$ cat src/rtl/pwm_duty_sequencer.sv
// pwm_duty_sequencer: steps a 4-bit PWM duty value one LSB every STEP_CYCLES
// clocks toward an accepted target, with an emergency stop that forces duty 0.
// Optional feature macro: PWM_SEQ_BREATHE_EN adds the breathe_en input and a
// continuous 0..15..0 triangle sweep state.
module pwm_duty_sequencer #(
  parameter int STEP_CYCLES = 80000
) (
  input  logic       clk,
  input  logic       rst,
  input  logic [3:0] tgt_duty,
  input  logic       tgt_valid,
  output logic       tgt_ready,
  input  logic       stop,
`ifdef PWM_SEQ_BREATHE_EN
  input  logic       breathe_en,
`endif
  output logic [3:0] duty,
  output logic       busy,
  output logic       done
);

  localparam int             CW   = (STEP_CYCLES > 1) ? $clog2(STEP_CYCLES) : 1;
  localparam logic [CW-1:0]  LAST = CW'(STEP_CYCLES - 1);

  typedef enum logic [1:0] {
    IDLE    = 2'd0,
    RAMP    = 2'd1
`ifdef PWM_SEQ_BREATHE_EN
    ,BREATHE = 2'd2
`endif
  } state_t;

  state_t        state, state_n;
  logic [3:0]    duty_n, target, target_n, step;
  logic [CW-1:0] cnt, cnt_n;
  logic          done_n, wrap;
`ifdef PWM_SEQ_BREATHE_EN
  logic          dir, dir_n;   // 1 = sweeping up
`endif

  assign wrap      = (cnt == LAST);
  assign tgt_ready = (state == IDLE) && !stop;
  assign busy      = (state != IDLE);
  // One LSB toward the target; the ramp only ever moves toward an in-range
  // target, so duty cannot leave 0..15.
  assign step      = (duty > target) ? duty - 4'd1 : duty + 4'd1;

  // Register all sequencer state; reset wins asynchronously.
  always_ff @(posedge clk or posedge rst) begin
    if (rst) begin
      state  <= IDLE;
      duty   <= 4'd0;
      cnt    <= '0;
      target <= 4'd0;
      done   <= 1'b0;
`ifdef PWM_SEQ_BREATHE_EN
      dir    <= 1'b1;
`endif
    end else begin
      state  <= state_n;
      duty   <= duty_n;
      cnt    <= cnt_n;
      target <= target_n;
      done   <= done_n;
`ifdef PWM_SEQ_BREATHE_EN
      dir    <= dir_n;
`endif
    end
  end

  // Next-state logic: stop overrides everything, then per-state behaviour.
  always_comb begin
    state_n  = state;
    duty_n   = duty;
    cnt_n    = cnt;
    target_n = target;
    done_n   = 1'b0;
`ifdef PWM_SEQ_BREATHE_EN
    dir_n    = dir;
`endif
    if (stop) begin
      state_n  = IDLE;
      duty_n   = 4'd0;
      cnt_n    = '0;
      target_n = 4'd0;
    end else begin
      case (state)
        IDLE: begin
          if (tgt_valid) begin
            target_n = tgt_duty;
            cnt_n    = '0;
            if (tgt_duty == duty) done_n  = 1'b1;
            else                  state_n = RAMP;
          end
`ifdef PWM_SEQ_BREATHE_EN
          else if (breathe_en) begin
            state_n = BREATHE;
            cnt_n   = '0;
            dir_n   = (duty != 4'd15);
          end
`endif
        end
        RAMP: begin
          cnt_n = wrap ? '0 : cnt + CW'(1);
          if (wrap) begin
            duty_n = step;
            if (step == target) begin
              state_n = IDLE;
              done_n  = 1'b1;
            end
          end
        end
`ifdef PWM_SEQ_BREATHE_EN
        BREATHE: begin
          if (!breathe_en) begin
            state_n = IDLE;
            cnt_n   = '0;
          end else begin
            cnt_n = wrap ? '0 : cnt + CW'(1);
            if (wrap) begin
              // Reverse on the step that lands on an end point.
              if (dir) begin
                duty_n = duty + 4'd1;
                if (duty == 4'd14) dir_n = 1'b0;
              end else begin
                duty_n = duty - 4'd1;
                if (duty == 4'd1) dir_n = 1'b1;
              end
            end
          end
        end
`endif
        default: state_n = IDLE;
      endcase
    end
  end

endmodule

$ cat config.mk
export PLATFORM = ihp-sg13g2
export DESIGN_NAME = pwm_duty_sequencer
export DESIGN_NICKNAME = d
export VERILOG_FILES = /design/src/rtl/pwm_duty_sequencer.sv
export SDC_FILE = /design/constraint.sdc
export NUM_CORES = 1
export LEC_CHECK = 0
export BUFFER_PORTS_ARGS = -buffer_cell sg13g2_buf_2
export CORE_MARGIN = 24
export CORE_UTILIZATION = 57
export CTS_CLUSTER_SIZE = 8
export DETAILED_ROUTE_END_ITERATION = 10
export PLACE_DENSITY_LB_ADDON = 0.3
export SLEW_MARGIN = 20
export SYNTH_ARGS = -nofsm -noshare
export SYNTH_HDL_FRONTEND = slang
export SYNTH_SLANG_ARGS = --single-unit
$ cat constraint.sdc
create_clock -name clk -period 1.9 [get_ports clk]
set_input_delay 0.095 -clock clk [delete_from_list [all_inputs] [get_ports clk]]
set_output_delay 0.095 -clock clk [all_outputs]
set_load 0.03 [all_outputs]
### Word-level counts from Yosys, hierarchy flattened

Cells that the tools add are included.

* add/sub/neg operators: 3
* $lt $le $gt $ge: 1
* equal/unequal tests: 8
* muxes and demuxes: 23
* reductions and logical operators: 13

Operator list (count)
* two-way mux 17 bit: 3
* case mux 17 bit (2 select lines): 1
* two-way mux 4 bit: 7
* adder 17 x 1 -> 17 bit (second input constant): 1
* equality test 17 bit (second input constant): 1
* inequality test 3 bit (second input constant): 4
* two-way mux 2 bit: 5
* nonzero test 2 bit: 5
* equality test 4 bit: 2
* AND reduction 2 bit: 3
* two-way mux 1 bit: 5
* adder 4 x 1 -> 4 bit (second input constant): 1
* greater-than comparator 4 bit: 1
* case mux 2 bit (2 select lines): 1
* AND reduction 4 bit: 1
* subtractor 4 x 1 -> 4 bit (second input constant): 1
* nonzero test 3 bit: 1
* equality test 2 x 1 -> 1 bit (second input constant): 1
* zero test 2 bit: 1
* case mux 1 bit (2 select lines): 1
* logical AND 1 bit: 1
* zero test 1 bit: 1

* register bits: 28
* input port bits: 8
* output and inout port bits: 7
* logic and storage cells: 53

### Logic depth before layout (Yosys ltp)

Gate-level depths: netlist (run 1).

* word-level depth: 7
* gate-level depth with buffers: 8
* gate-level depth less buffers: 7

### Worst setup path after synthesis (run 1)

OpenSTA, ideal clock, no wires.

* path type: register to register
* from: reg duty[0]
* to: reg done
* setup time: 0.117 ns
* arrival time: 1.289 ns
* data required time: 1.783 ns
* setup slack: 0.494 ns
* cell stages (with the launch flop): 9
* buffers on the path: 1
* clock period less this slack: 1.406 ns
* path through: dfrbpq_1 buf_4 nor2b_1 a21o_1 o21ai_1 a21o_1 xnor2_1 nor4_1 a21o_1

* word-level cells in the longest chain between the ends: 7
* elaborated cells between the ends (all ways): 12
* classes of those cells: add/sub: 2; order compare: 1; eq/ne: 2; mux: 7

Ends and longest elaborated chain
* start: declaration: RTL line 17 `output logic [3:0] duty,`
* start signal: assignment: RTL line 61 `duty <= duty_n;`
* adder 4 x 1 -> 4 bit, or another cell as far along: RTL line 46 `assign step = (duty > target) ? duty - 4'd1 : duty + 4'd1;`
* two-way mux 4 bit: RTL line 46
* equality test 4 bit: RTL line 107 `if (step == target) begin`
* two-way mux 1 bit: RTL line 107
* two-way mux 1 bit: RTL line 105 `if (wrap) begin`
* case mux 1 bit (2 select lines) (*): RTL line 87 `case (state)`
* two-way mux 1 bit (*): RTL line 81 `if (stop) begin`
* net done_n: RTL line 36 `logic done_n, wrap;`
* end signal: assignment: RTL line 64 `done <= done_n;`
* end: declaration: RTL line 19 `output logic done`

Mark *: on every way through the listed nets, which the timed path passes. The rest lies on a longest branch.
A chain may end at the register's enable or synchronous reset.

### Final worst setup path (run 1)

* from: reg cnt[0]
* to: reg duty[3]

* word-level cells in the longest chain between the ends: 3

Ends and longest elaborated chain
* start: declaration: RTL line 35 `logic [CW-1:0] cnt, cnt_n;`
* start signal: assignment: RTL line 62 `cnt <= cnt_n;`
* equality test 17 bit: RTL line 41 `assign wrap = (cnt == LAST);`
* nonzero test 2 bit (no source line)
* AND reduction 2 bit (no source line)

Every way passes these cells.

==> results.sh, run 1 <==
export IMPL_synth_distinct_cells=30
export IMPL_fmax_ghz=0.638
export IMPL_htreeDepth=2
export IMPL_use_metal3_pct=8.57
export IMPL_drc=0
export IMPL_dr_first_iter_drc_count=79
export IMPL_dieArea_mm2=0.0151
export IMPL_antenna_found_initial=0
export IMPL_use_metal2_pct=11.7
export IMPL_yosysSeqAreaShare_pct=41.4
export IMPL_first_pass_iters=4
export IMPL_port_buffers=14
export IMPL_cts_made_buffers=5
export IMPL_viasPerCell=6.61
export IMPL_fp_coreArea_mm2=0.00534
export IMPL_grt_max_degree=9
export IMPL_drv_fanout=0
export IMPL_dp_cells=240
export IMPL_wl_per_cell_um=22.2
export IMPL_setup_viol=0
export IMPL_rsz0062_at_grt="false"
export IMPL_startpoint="cnt[0]"
export IMPL_crit_path_start_kind="register"
export IMPL_syn_inst=223
export IMPL_first_global_vias=1584
export IMPL_hold_class="in -> reg"
export IMPL_clock_root_buffer="buf_4"
export IMPL_post_cts_setup_buffers=0
export IMPL_cts_tree="built"
export IMPL_synth_flop_cell="dfrbpq_1"
export IMPL_initial_utilization_pct=59.7
export IMPL_path_buf_inv=0
export IMPL_die_h_um=123
export IMPL_grt_use_total_pct=4.98
export IMPL_critPathKind="reg -> reg"
export IMPL_syn2layout_area_growth_pct=6.59
export IMPL_grt_pass1_wl_um=9090
export IMPL_synth_fp_nets=231
export IMPL_die_x_um=123
export IMPL_finalSetupTns_ns=0
export IMPL_wirelength_um=5460
export IMPL_max_stage_delay_ns=0.35
export IMPL_fin_total_pwr_mw=1.07
export IMPL_synth_area_mm2=0.00319
export IMPL_gp_congestion=0.466
export IMPL_finalClockSkew_ns=0.00169
export IMPL_num_vias=1625
export IMPL_drive_above_1_share_pct=9.35
export IMPL_maxCapViolations=0
export IMPL_max_slew_margin_pct=85.7
export IMPL_diodes=0
export IMPL_cpMostUsedCell="a21oi_1"
export IMPL_num_tap_cells=0
export IMPL_power_leakage_nw=132
export IMPL_dp_hpwl_um=4270
export IMPL_endpoint_kind="register"
export IMPL_ir_worst_vdd_v=0.00555
export IMPL_hold_viol_final=0
export IMPL_cp_cell_sequence="nand4_1, nor2_2, nand4_1, a21oi_1, o21ai_1, a21oi_1, a21oi_1"
export IMPL_num_rows=19
export IMPL_hp_start="stop"
export IMPL_ys_ff_latch=27
export IMPL_busiest_layer="Metal2"
export IMPL_cts_resized=0
export IMPL_arrival_ns=1.64
export IMPL_synth_area_per_cell_um2=14.3
export IMPL_cp_top_family="simple AND/OR/NAND/NOR gates"
export IMPL_grt_use_metal4_pct=0
export IMPL_cts_sinks=27
export IMPL_layout_min_cycle_time_ns=1.57
export IMPL_cp_slowest_cell="nand4_1"
export IMPL_crit_required_ns=1.97
export IMPL_clk_pin_slew_worst_paths_ns=0.05
export IMPL_fin_cells=246
export IMPL_status="completed"
export IMPL_ant_nets=0
export IMPL_timing_rr_start="cnt[0]"
export IMPL_cts_max_path_buffers=2
export IMPL_timing_final_max_slew_violations=0
export IMPL_clkLatencyLatePin_ns=0.19
export IMPL_power_density_mw_per_mm2=313
export IMPL_post_route_period_util_pct=82.5
export IMPL_overflow=0
export IMPL_ioPinCount=15
export IMPL_final_nets=255
export IMPL_hold_buffers=0
export IMPL_yosysWarnings=1
export IMPL_critPathMaxFanout=6
export IMPL_worst_slew_pin_slew_ns=0.357
-- Yosys cell counts (4+ instances only) --
cell type,number,area share [%]
a21o_1,6,2.4
nor4_1,8,2.7
nand4_1,7,2.4
xnor2_1,6,2.7
inv_1,7,1.2
nand2_1,14,3.2
and2_1,4,1.1
buf_2,5,1.4
nor3_1,5,1.4
o21ai_1,26,7.4
xor2_1,6,2.7
nand2b_1,12,3.4
a21oi_1,26,7.4
nand3_1,10,2.8
nand3b_1,4,1.6
nor2b_1,11,3.1
dfrbpq_1,27,41
nor2_1,22,5.0
-- power by group --
group	total (mW)	internal [mW]	switching, mW
combinational	0.0751	0.0253	0.0498
sequential	0.781	0.775	0.00584
clock	0.210	0.0988	0.111
total	1.07	0.899	0.167
-- kinds of logic after synthesis --
logic type / share of synthesized area, %
mux: 0.569
simple gates: 30.1
flops: 41.4
compound gates: 18.6
xor+xnor: 5.46
buf+inv: 3.75
-- cell usage in the layout, fill, tap and decap left out, drive strengths merged, types with 4 or more instances in the layout --
master  netlist  final
dfrbpq       27     27
buf           9     31
nor2         23     23
nor2b        11     11
nand4         7      7
nor3          7      7
nand2b       12     12
nand3        10     10
nand2        14     14
xor2          6      6
inv           7      8
and2          4      4
xnor2         6      6
nand3b        4      4
a21oi        26     26
nor4          8      8
o21ai        26     26
a21o          6      6
-- metrics by stage --
step / instance area [um2] / setup slack, ns / hold WS, ns / util [%]
3_5_place_dp: 3320 / 0.378 / 0.285 / 62.2
6_report: 3400 / 0.332 / 0.0839 / 63.7
2_1_floorplan: 3190 / 0.494 / 0.201 / -
5_1_grt: 3400 / 0.180 / 0.0781 / 63.7
4_1_cts: 3400 / 0.362 / 0.0763 / 63.7
3_3_place_gp: 3320 / 0.413 / 0.276 / 62.2
-- path summary, 6_finish.rpt --
| path | end | slack (ns) | cells past startpoint |
|---|---|---|---|
| max | duty[3] | 0.33 | 7 |
| min in group asynchronous | target[1] | 0.23 | 2 |
| max reg2reg | duty[3] | 0.33 | 7 |
| min | cnt[3] | 0.08 | 2 |
| max in group asynchronous | cnt[7] | 1.14 | 4 |
| min reg2reg | cnt[16] | 0.30 | 1 |
-- registers in the layout, summed over array words and instances (netlist names) --
name,flops
cnt,17
duty,4
done,1
target,4
state,1
-- area by class of cell --
cell class | instances | area (um2)
fillers | 289 | 1940
multi-input cells | 180 | 1750
flip-flops and latches | 27 | 1320
repair buffers | 26 | 214
clock buffers | 5 | 72.6
inverters | 7 | 38.1
clock inverters | 1 | 5.44
-- routing by layer --
layer	share of wire, %	up-vias	wire, um
Metal5	0	-	0
Metal4	1.3	0	71
Metal3	49	31	2690
Metal2	49	738	2690
Metal1	-	856	-
Note: power is estimated with default switching activity, not from simulation.
==> inputs of run 2 (changes only) <==
--- a/config.mk
+++ b/config.mk
@@ -5,9 +5,10 @@
 export SDC_FILE = /design/constraint.sdc
 export NUM_CORES = 1
 export LEC_CHECK = 0
+export ABC_AREA = 1
 export BUFFER_PORTS_ARGS = -buffer_cell sg13g2_buf_2
 export CORE_MARGIN = 24
-export CORE_UTILIZATION = 57
+export CORE_UTILIZATION = 53
 export CTS_CLUSTER_SIZE = 8
 export DETAILED_ROUTE_END_ITERATION = 10
 export PLACE_DENSITY_LB_ADDON = 0.3
==> constraint.sdc (replaced) <==
create_clock -name clk -period 1.4 [get_ports clk]
set_input_delay 0.07 -clock clk [delete_from_list [all_inputs] [get_ports clk]]
set_output_delay 0.07 -clock clk [all_outputs]
set_load 0.03 [all_outputs]
==> results.sh, run 2 <==
export IMPL_status="complete, but fails checks"
export IMPL_violations="negative setup slack"
export IMPL_clkLatencyLatePin_ns=0.20
export IMPL_final_cell_area_mm2=0.00348
export IMPL_syn_inst=208
export IMPL_final_common_cell="buf_1"
export IMPL_dieArea_mm2=0.0146
export IMPL_viasPerCell=5.59
export IMPL_synth_distinct_cells=22
export IMPL_drv_fanout=0
export IMPL_htreeDepth=2
export IMPL_antenna_found_initial=0
export IMPL_crit_path_start_kind="register"
export IMPL_pre_cts_slack_ns=-0.00356
export IMPL_overflow=0
export IMPL_top_register="cnt"
export IMPL_power_density_mw_per_mm2=452
export IMPL_cts_max_path_buffers=2
export IMPL_synth_most_common_cell="nand2_1"
export IMPL_hold_buffers=0
export IMPL_wirelength_um=5310
export IMPL_synth_area_per_cell_um2=13.6
export IMPL_reg_largest_list="cnt x17, duty x4, target x4"
export IMPL_cts_tree="built"
export IMPL_fp_coreArea_mm2=0.00496
export IMPL_gp_congestion=0.451
export IMPL_crit_required_ns=1.48
export IMPL_fin_util_pct=70.2
export IMPL_ant_nets=0
export IMPL_synth_top_cell_by_area="dfrbpq_1"
export IMPL_wl_metal2_um=2820
export IMPL_finalClockSkew_ns=0.00413
export IMPL_clk_pin_slew_worst_paths_ns=0.05
export IMPL_wl_metal3_um=2320
export IMPL_rsz0062_at_grt="true"
export IMPL_drive_above_1_share_pct=21.9
export IMPL_layout_min_cycle_time_ns=1.48
export IMPL_synthTopCellsByArea="dfrbpq_1 (47%), nand2_1 (10%), nand3_1 (7.1%), o21ai_1 (6.4%), inv_1 (6.0%)"
export IMPL_ys_ff_latch=27
export IMPL_dr_first_iter_drc_count=115
export IMPL_initial_utilization_pct=56.9
export IMPL_wl_metal4_um=173
export IMPL_grt_use_total_pct=5.16
export IMPL_first_pass_iters=4
export IMPL_largest_reg_flops=17
export IMPL_yosysSeqAreaShare_pct=46.8
export IMPL_endpoint_kind="register"
export IMPL_ioPinCount=15
export IMPL_critPathMaxFanout=3
export IMPL_min_path_cells=3
export IMPL_hold_class="in -> reg"
export IMPL_grt_pass1_wl_um=8520
export IMPL_port_buffers=14
export IMPL_die_h_um=121
export IMPL_timing_final_max_slew_violations=0
export IMPL_arrival_ns=1.56
export IMPL_drc=0
export IMPL_hold_viol_final=0
export IMPL_power_leakage_nw=112
export IMPL_synth_area_mm2=0.00283
export IMPL_synth_flop_cell="dfrbpq_1"
export IMPL_cts_sinks=27
export IMPL_synth_fp_nets=216
export IMPL_dr_max_layer_used="Metal4"
export IMPL_fmax_ghz=0.675
export IMPL_clock_root_buffer="buf_4"
export IMPL_num_tap_cells=0
export IMPL_synth_common_cells="nand2_1 (40), inv_1 (31), dfrbpq_1 (27)"
export IMPL_final_nets=281
export IMPL_num_vias=1533
export IMPL_ir_worst_vdd_v=0.00521
export IMPL_critPathKind="reg -> reg"
export IMPL_grt_max_degree=9
export IMPL_yosysWarnings=1
export IMPL_setup_viol=3
export IMPL_num_rows=18
export IMPL_die_x_um=121
export IMPL_worst_slew_pin_slew_ns=0.307
export IMPL_finalWorstSetupSlack_ns=-0.0807
export IMPL_yosysTopAreaCellShare_pct=46.8
export IMPL_first_global_vias=1511
export IMPL_wl_per_cell_um=19.4
export IMPL_worstRegToRegCells=15
export IMPL_post_route_period_util_pct=106
export IMPL_finalSetupTns_ns=-0.170
export IMPL_max_slew_margin_pct=87.8
export IMPL_maxCapViolations=0
export IMPL_syn2layout_area_growth_pct=23.3
export IMPL_dpl_cell_area_mm2=0.00313
export IMPL_cts_made_buffers=5
export IMPL_diodes=0
export IMPL_final_cell_mix="buf_1 (46), nand2_1 (32), inv_1 (27)"
export IMPL_dp_hpwl_um=3870
run 2: cell types whose count changed in the layout (fill, tap and decap cells not counted), sizes merged, moves of 4 or more:
cell    before  now
nand4        7    3
nand3       10   22
a21o         6    0
and2         4    0
nor2b       11    3
buf         31   67
inv          8   32
xor2         6    1
nand2       14   43
nand2b      12    2
o21ai       26   20
a21oi       26   10
nor4         8    4
run 2: logic make-up (layout without fill, tap and decap cells):
logic type,after synthesis,in the layout,synth area share [%]
simple gates,110,110,33.0
flops,27,27,46.8
buf+inv,33,99,6.55
compound gates,31,31,10.0
xor+xnor,7,7,3.60
run 2: stage by stage:
stage          total power, mW  hold WS [ns]  std cells
2_1_floorplan             1.20         0.169        208
3_3_place_gp              1.25         0.264        246
3_5_place_dp              1.25         0.265        246
4_1_cts                   1.56        0.0510        269
5_1_grt                   1.63        0.0555        274
6_report                  1.57        0.0601        274
run 2: power breakdown:
group | switching (mW) | internal [mW] | total (mW)
clock | 0.165 | 0.150 | 0.315
combinational | 0.0957 | 0.0545 | 0.150
sequential | 0.0183 | 1.09 | 1.11
run 2: critical path: stages, from the launching register on:
cell and delay (ns):
dfrbpq_2 0.20, nand2_2 0.06, nor2_2 0.06, nand4_1 0.14, buf_1 0.11, nor2b_2 0.06
nand2b_2 0.07, nor2_2 0.08, nand3_1 0.11, nor2_2 0.09, nand2_2 0.07, nor2_2 0.09
nand2_2 0.07, nand2_2 0.03, nand3_1 0.07, o21ai_1 0.04
run 2: area by class of cell:
class                   instances  area (um2)
repair buffers                 60         479
clock inverters                 1        5.44
flip-flops and latches         27        1340
clock buffers                   7        87.1
multi-input cells             148        1400
fillers                       241        1480
inverters                      31         178
run 2: routing by layer:
layer   vias to the layer above  global-route usage (%)
Metal1                      835                       -
Metal2                      666                    13.1
Metal3                       32                    8.10
Metal4                        0                       0
Metal5                        -                       0
run 2: repair_timing:
action / 4_1_cts / 5_1_grt
setup endpoints to repair: 2 / 15
hold endpoints to repair: 0 / 0
pin swaps: 3 / 10
setup buffers: 15 / 12
gates resized for setup: 2 / 29
run 2: path summary, 6_finish.rpt:
kind,startpoint,endpoint,slack [ns]
max in group asynchronous,rst,cnt[7],0.89
min in group asynchronous,rst,target[3],0.23
worst max register to register,cnt[0],cnt[16],-0.08
worst min-delay path,tgt_duty[2],target[2],0.06
worst min register to register,cnt[8],cnt[8],0.31
worst max-delay path,cnt[0],cnt[16],-0.08
==> inputs of run 3 (changes only) <==
--- a/config.mk
+++ b/config.mk
@@ -7,8 +7,9 @@
 export LEC_CHECK = 0
 export ABC_AREA = 1
 export BUFFER_PORTS_ARGS = -buffer_cell sg13g2_buf_2
-export CORE_MARGIN = 24
+export CORE_MARGIN = 20
 export CORE_UTILIZATION = 53
+export CTS_BUF_LIST = sg13g2_buf_4 sg13g2_buf_8 sg13g2_buf_16
 export CTS_CLUSTER_SIZE = 8
 export DETAILED_ROUTE_END_ITERATION = 10
 export PLACE_DENSITY_LB_ADDON = 0.3
==> results.sh, run 3 (same netlist as run 2, synthesis figures left out) <==
export IMPL_power_leakage_nw=108
export IMPL_diodes=0
export IMPL_timing_rr_end="cnt[2]"
export IMPL_final_cell_mix="buf_1 (51), nand2_1 (28), inv_1 (26)"
export IMPL_top_register="cnt"
export IMPL_cp_slowest_cell="dfrbpq_2"
export IMPL_startpoint="cnt[1]"
export IMPL_worst_slew_pin_slew_ns=0.303
export IMPL_rsz0062_at_grt="true"
export IMPL_crit_required_ns=1.47
export IMPL_hold_class="in -> reg"
export IMPL_dp_hpwl_um=3720
export IMPL_hold_end="target[2]"
export IMPL_clock_root_buffer="buf_4"
export IMPL_wl_per_cell_um=20.0
export IMPL_hp_start="tgt_duty[2]"
export IMPL_cp_cell_sequence="buf_1, buf_1, buf_1, buf_1, buf_1, buf_1, buf_1, buf_1, buf_1, buf_1, buf_1, buf_1, buf_1, buf_1, buf_1, buf_1, nand4_1, o21ai_1"
export IMPL_wl_metal2_um=2820
export IMPL_num_tap_cells=0
export IMPL_reg_largest_list="cnt x17, duty x4, target x4"
export IMPL_gp_congestion=0.485
export IMPL_hold_slack_ns=0.0586
export IMPL_cts_made_buffers=5
export IMPL_final_nets=289
export IMPL_drive_above_1_share_pct=24.3
export IMPL_port_buffers=14
export IMPL_endpoint_kind="register"
export IMPL_dr_first_iter_drc_count=102
export IMPL_critPathKind="reg -> reg"
export IMPL_setup_viol=4
export IMPL_finalSetupTns_ns=-0.359
export IMPL_dr_max_layer_used="Metal4"
export IMPL_fillCellCount=219
export IMPL_critPathMaxFanout=3
export IMPL_finalWorstSetupSlack_ns=-0.219
export IMPL_timing_final_max_slew_violations=0
export IMPL_wl_metal3_um=2560
export IMPL_drc=0
export IMPL_fin_util_pct=71.8
export IMPL_grt_max_degree=9
export IMPL_num_rows=18
export IMPL_grt_use_total_pct=5.75
export IMPL_first_global_vias=1545
export IMPL_initial_utilization_pct=57.3
export IMPL_num_vias=1625
export IMPL_die_h_um=113
export IMPL_arrival_ns=1.69
export IMPL_antenna_found_initial=0
export IMPL_clkLatencyLatePin_ns=0.20
export IMPL_crit_path_start_kind="register"
export IMPL_hold_viol_final=0
export IMPL_min_path_cells=3
export IMPL_cts_sinks=27
export IMPL_first_pass_iters=4
export IMPL_post_route_period_util_pct=116
export IMPL_layout_min_cycle_time_ns=1.62
export IMPL_drv_fanout=0
export IMPL_status="complete, but fails checks"
export IMPL_wirelength_um=5610
export IMPL_largest_reg_flops=17
export IMPL_clk_pin_slew_worst_paths_ns=0.05
export IMPL_hold_buffers=0
export IMPL_htreeDepth=2
export IMPL_final_common_cell="buf_1"
export IMPL_fmax_ghz=0.618
export IMPL_die_x_um=113
export IMPL_wl_metal4_um=224
export IMPL_overflow=0
export IMPL_finalClockSkew_ns=0.00185
export IMPL_cts_max_path_buffers=2
export IMPL_ir_worst_vdd_v=0.00694
export IMPL_cts_tree="built"
export IMPL_grt_pass1_wl_um=8220
export IMPL_cpMostUsedCell="buf_1"
export IMPL_ioPinCount=15
export IMPL_reg2reg_slack_ns=-0.22
export IMPL_max_slew_margin_pct=87.9
export IMPL_syn2layout_area_growth_pct=25.4
export IMPL_viasPerCell=5.80
export IMPL_max_stage_delay_ns=0.21
export IMPL_maxCapViolations=0
export IMPL_violations="negative setup slack"
export IMPL_dieArea_mm2=0.0128
export IMPL_timing_rr_start="cnt[1]"
export IMPL_ant_nets=0
export IMPL_worstRegToRegCells=18
export IMPL_power_density_mw_per_mm2=456
export IMPL_fp_coreArea_mm2=0.00493
run 3: cell types whose count changed in the layout (fill, tap and decap cells not counted):
cell     previous run  this run
a21oi_1             9         7
a21oi_2             1         3
buf_2              15        17
buf_1              46        51
nor2_2             10        11
inv_1              27        26
nor2_1             15        14
nand2_1            32        28
nor3_2              1         0
buf_8               1         0
nor3_1              5         6
inv_4               0         1
nand2_2            11        15
run 3: worst max-delay path by stage:
stage,slack [ns],cells after the start,endpoint
after floorplan,0.02,13,state[0]
after global placement,0.007,14,cnt[15]
after detailed placement,-0.02,14,cnt[15]
after CTS,-0.006,14,cnt[15]
after global routing,-0.35,18,cnt[2]
final,-0.22,18,cnt[2]
run 3: cell type report:
| type | instances | area, um2 | share of cell area, % |
|---|---|---|---|
| clock inverters | 1 | 5.44 | 0.154 |
| clock buffers | 5 | 72.6 | 2.05 |
| inverters | 31 | 183 | 5.17 |
| repair buffers | 68 | 524 | 14.8 |
| flip-flops and latches | 27 | 1340 | 37.7 |
| multi-input cells | 148 | 1420 | 40.1 |
run 3: what timing repair did:
item                       in CTS  in global routing
setup buffers                   8                 32
cloned                          0                  0
pin swaps                       2                 18
resized for setup               3                 36
setup endpoints to repair       4                 13
run 3: routing by layer:
layer,global-route usage (%),vias to the layer above
Metal1,-,847
Metal2,13.2,739
Metal3,10.1,39
Metal4,0,0
Metal5,0,-
run 3: power breakdown:
group	switching [mW]	total, mW	internal [mW]
Sequential	0.0217	1.11	1.09
Combinational	0.126	0.209	0.0830
Clock	0.158	0.293	0.134
Total	0.306	1.61	1.31
run 3: critical path, delay by kind of cell (launching register included):
family	cells	cell delay [ns]
buf+inv	16	1.15
compound gates	1	0.06
simple gates	1	0.11
flops	1	0.21
run 3: metrics by stage:
stage               setup WS (ns)  power (mW)  cells  area (um2)
global placement          0.00674        1.25    242        3100
CTS                      -0.00646        1.54    256        3240
detailed placement        -0.0195        1.25    242        3100
global route               -0.352        1.68    280        3540
floorplan                  0.0201        1.20    208        2840
finish                     -0.219        1.61    280        3540
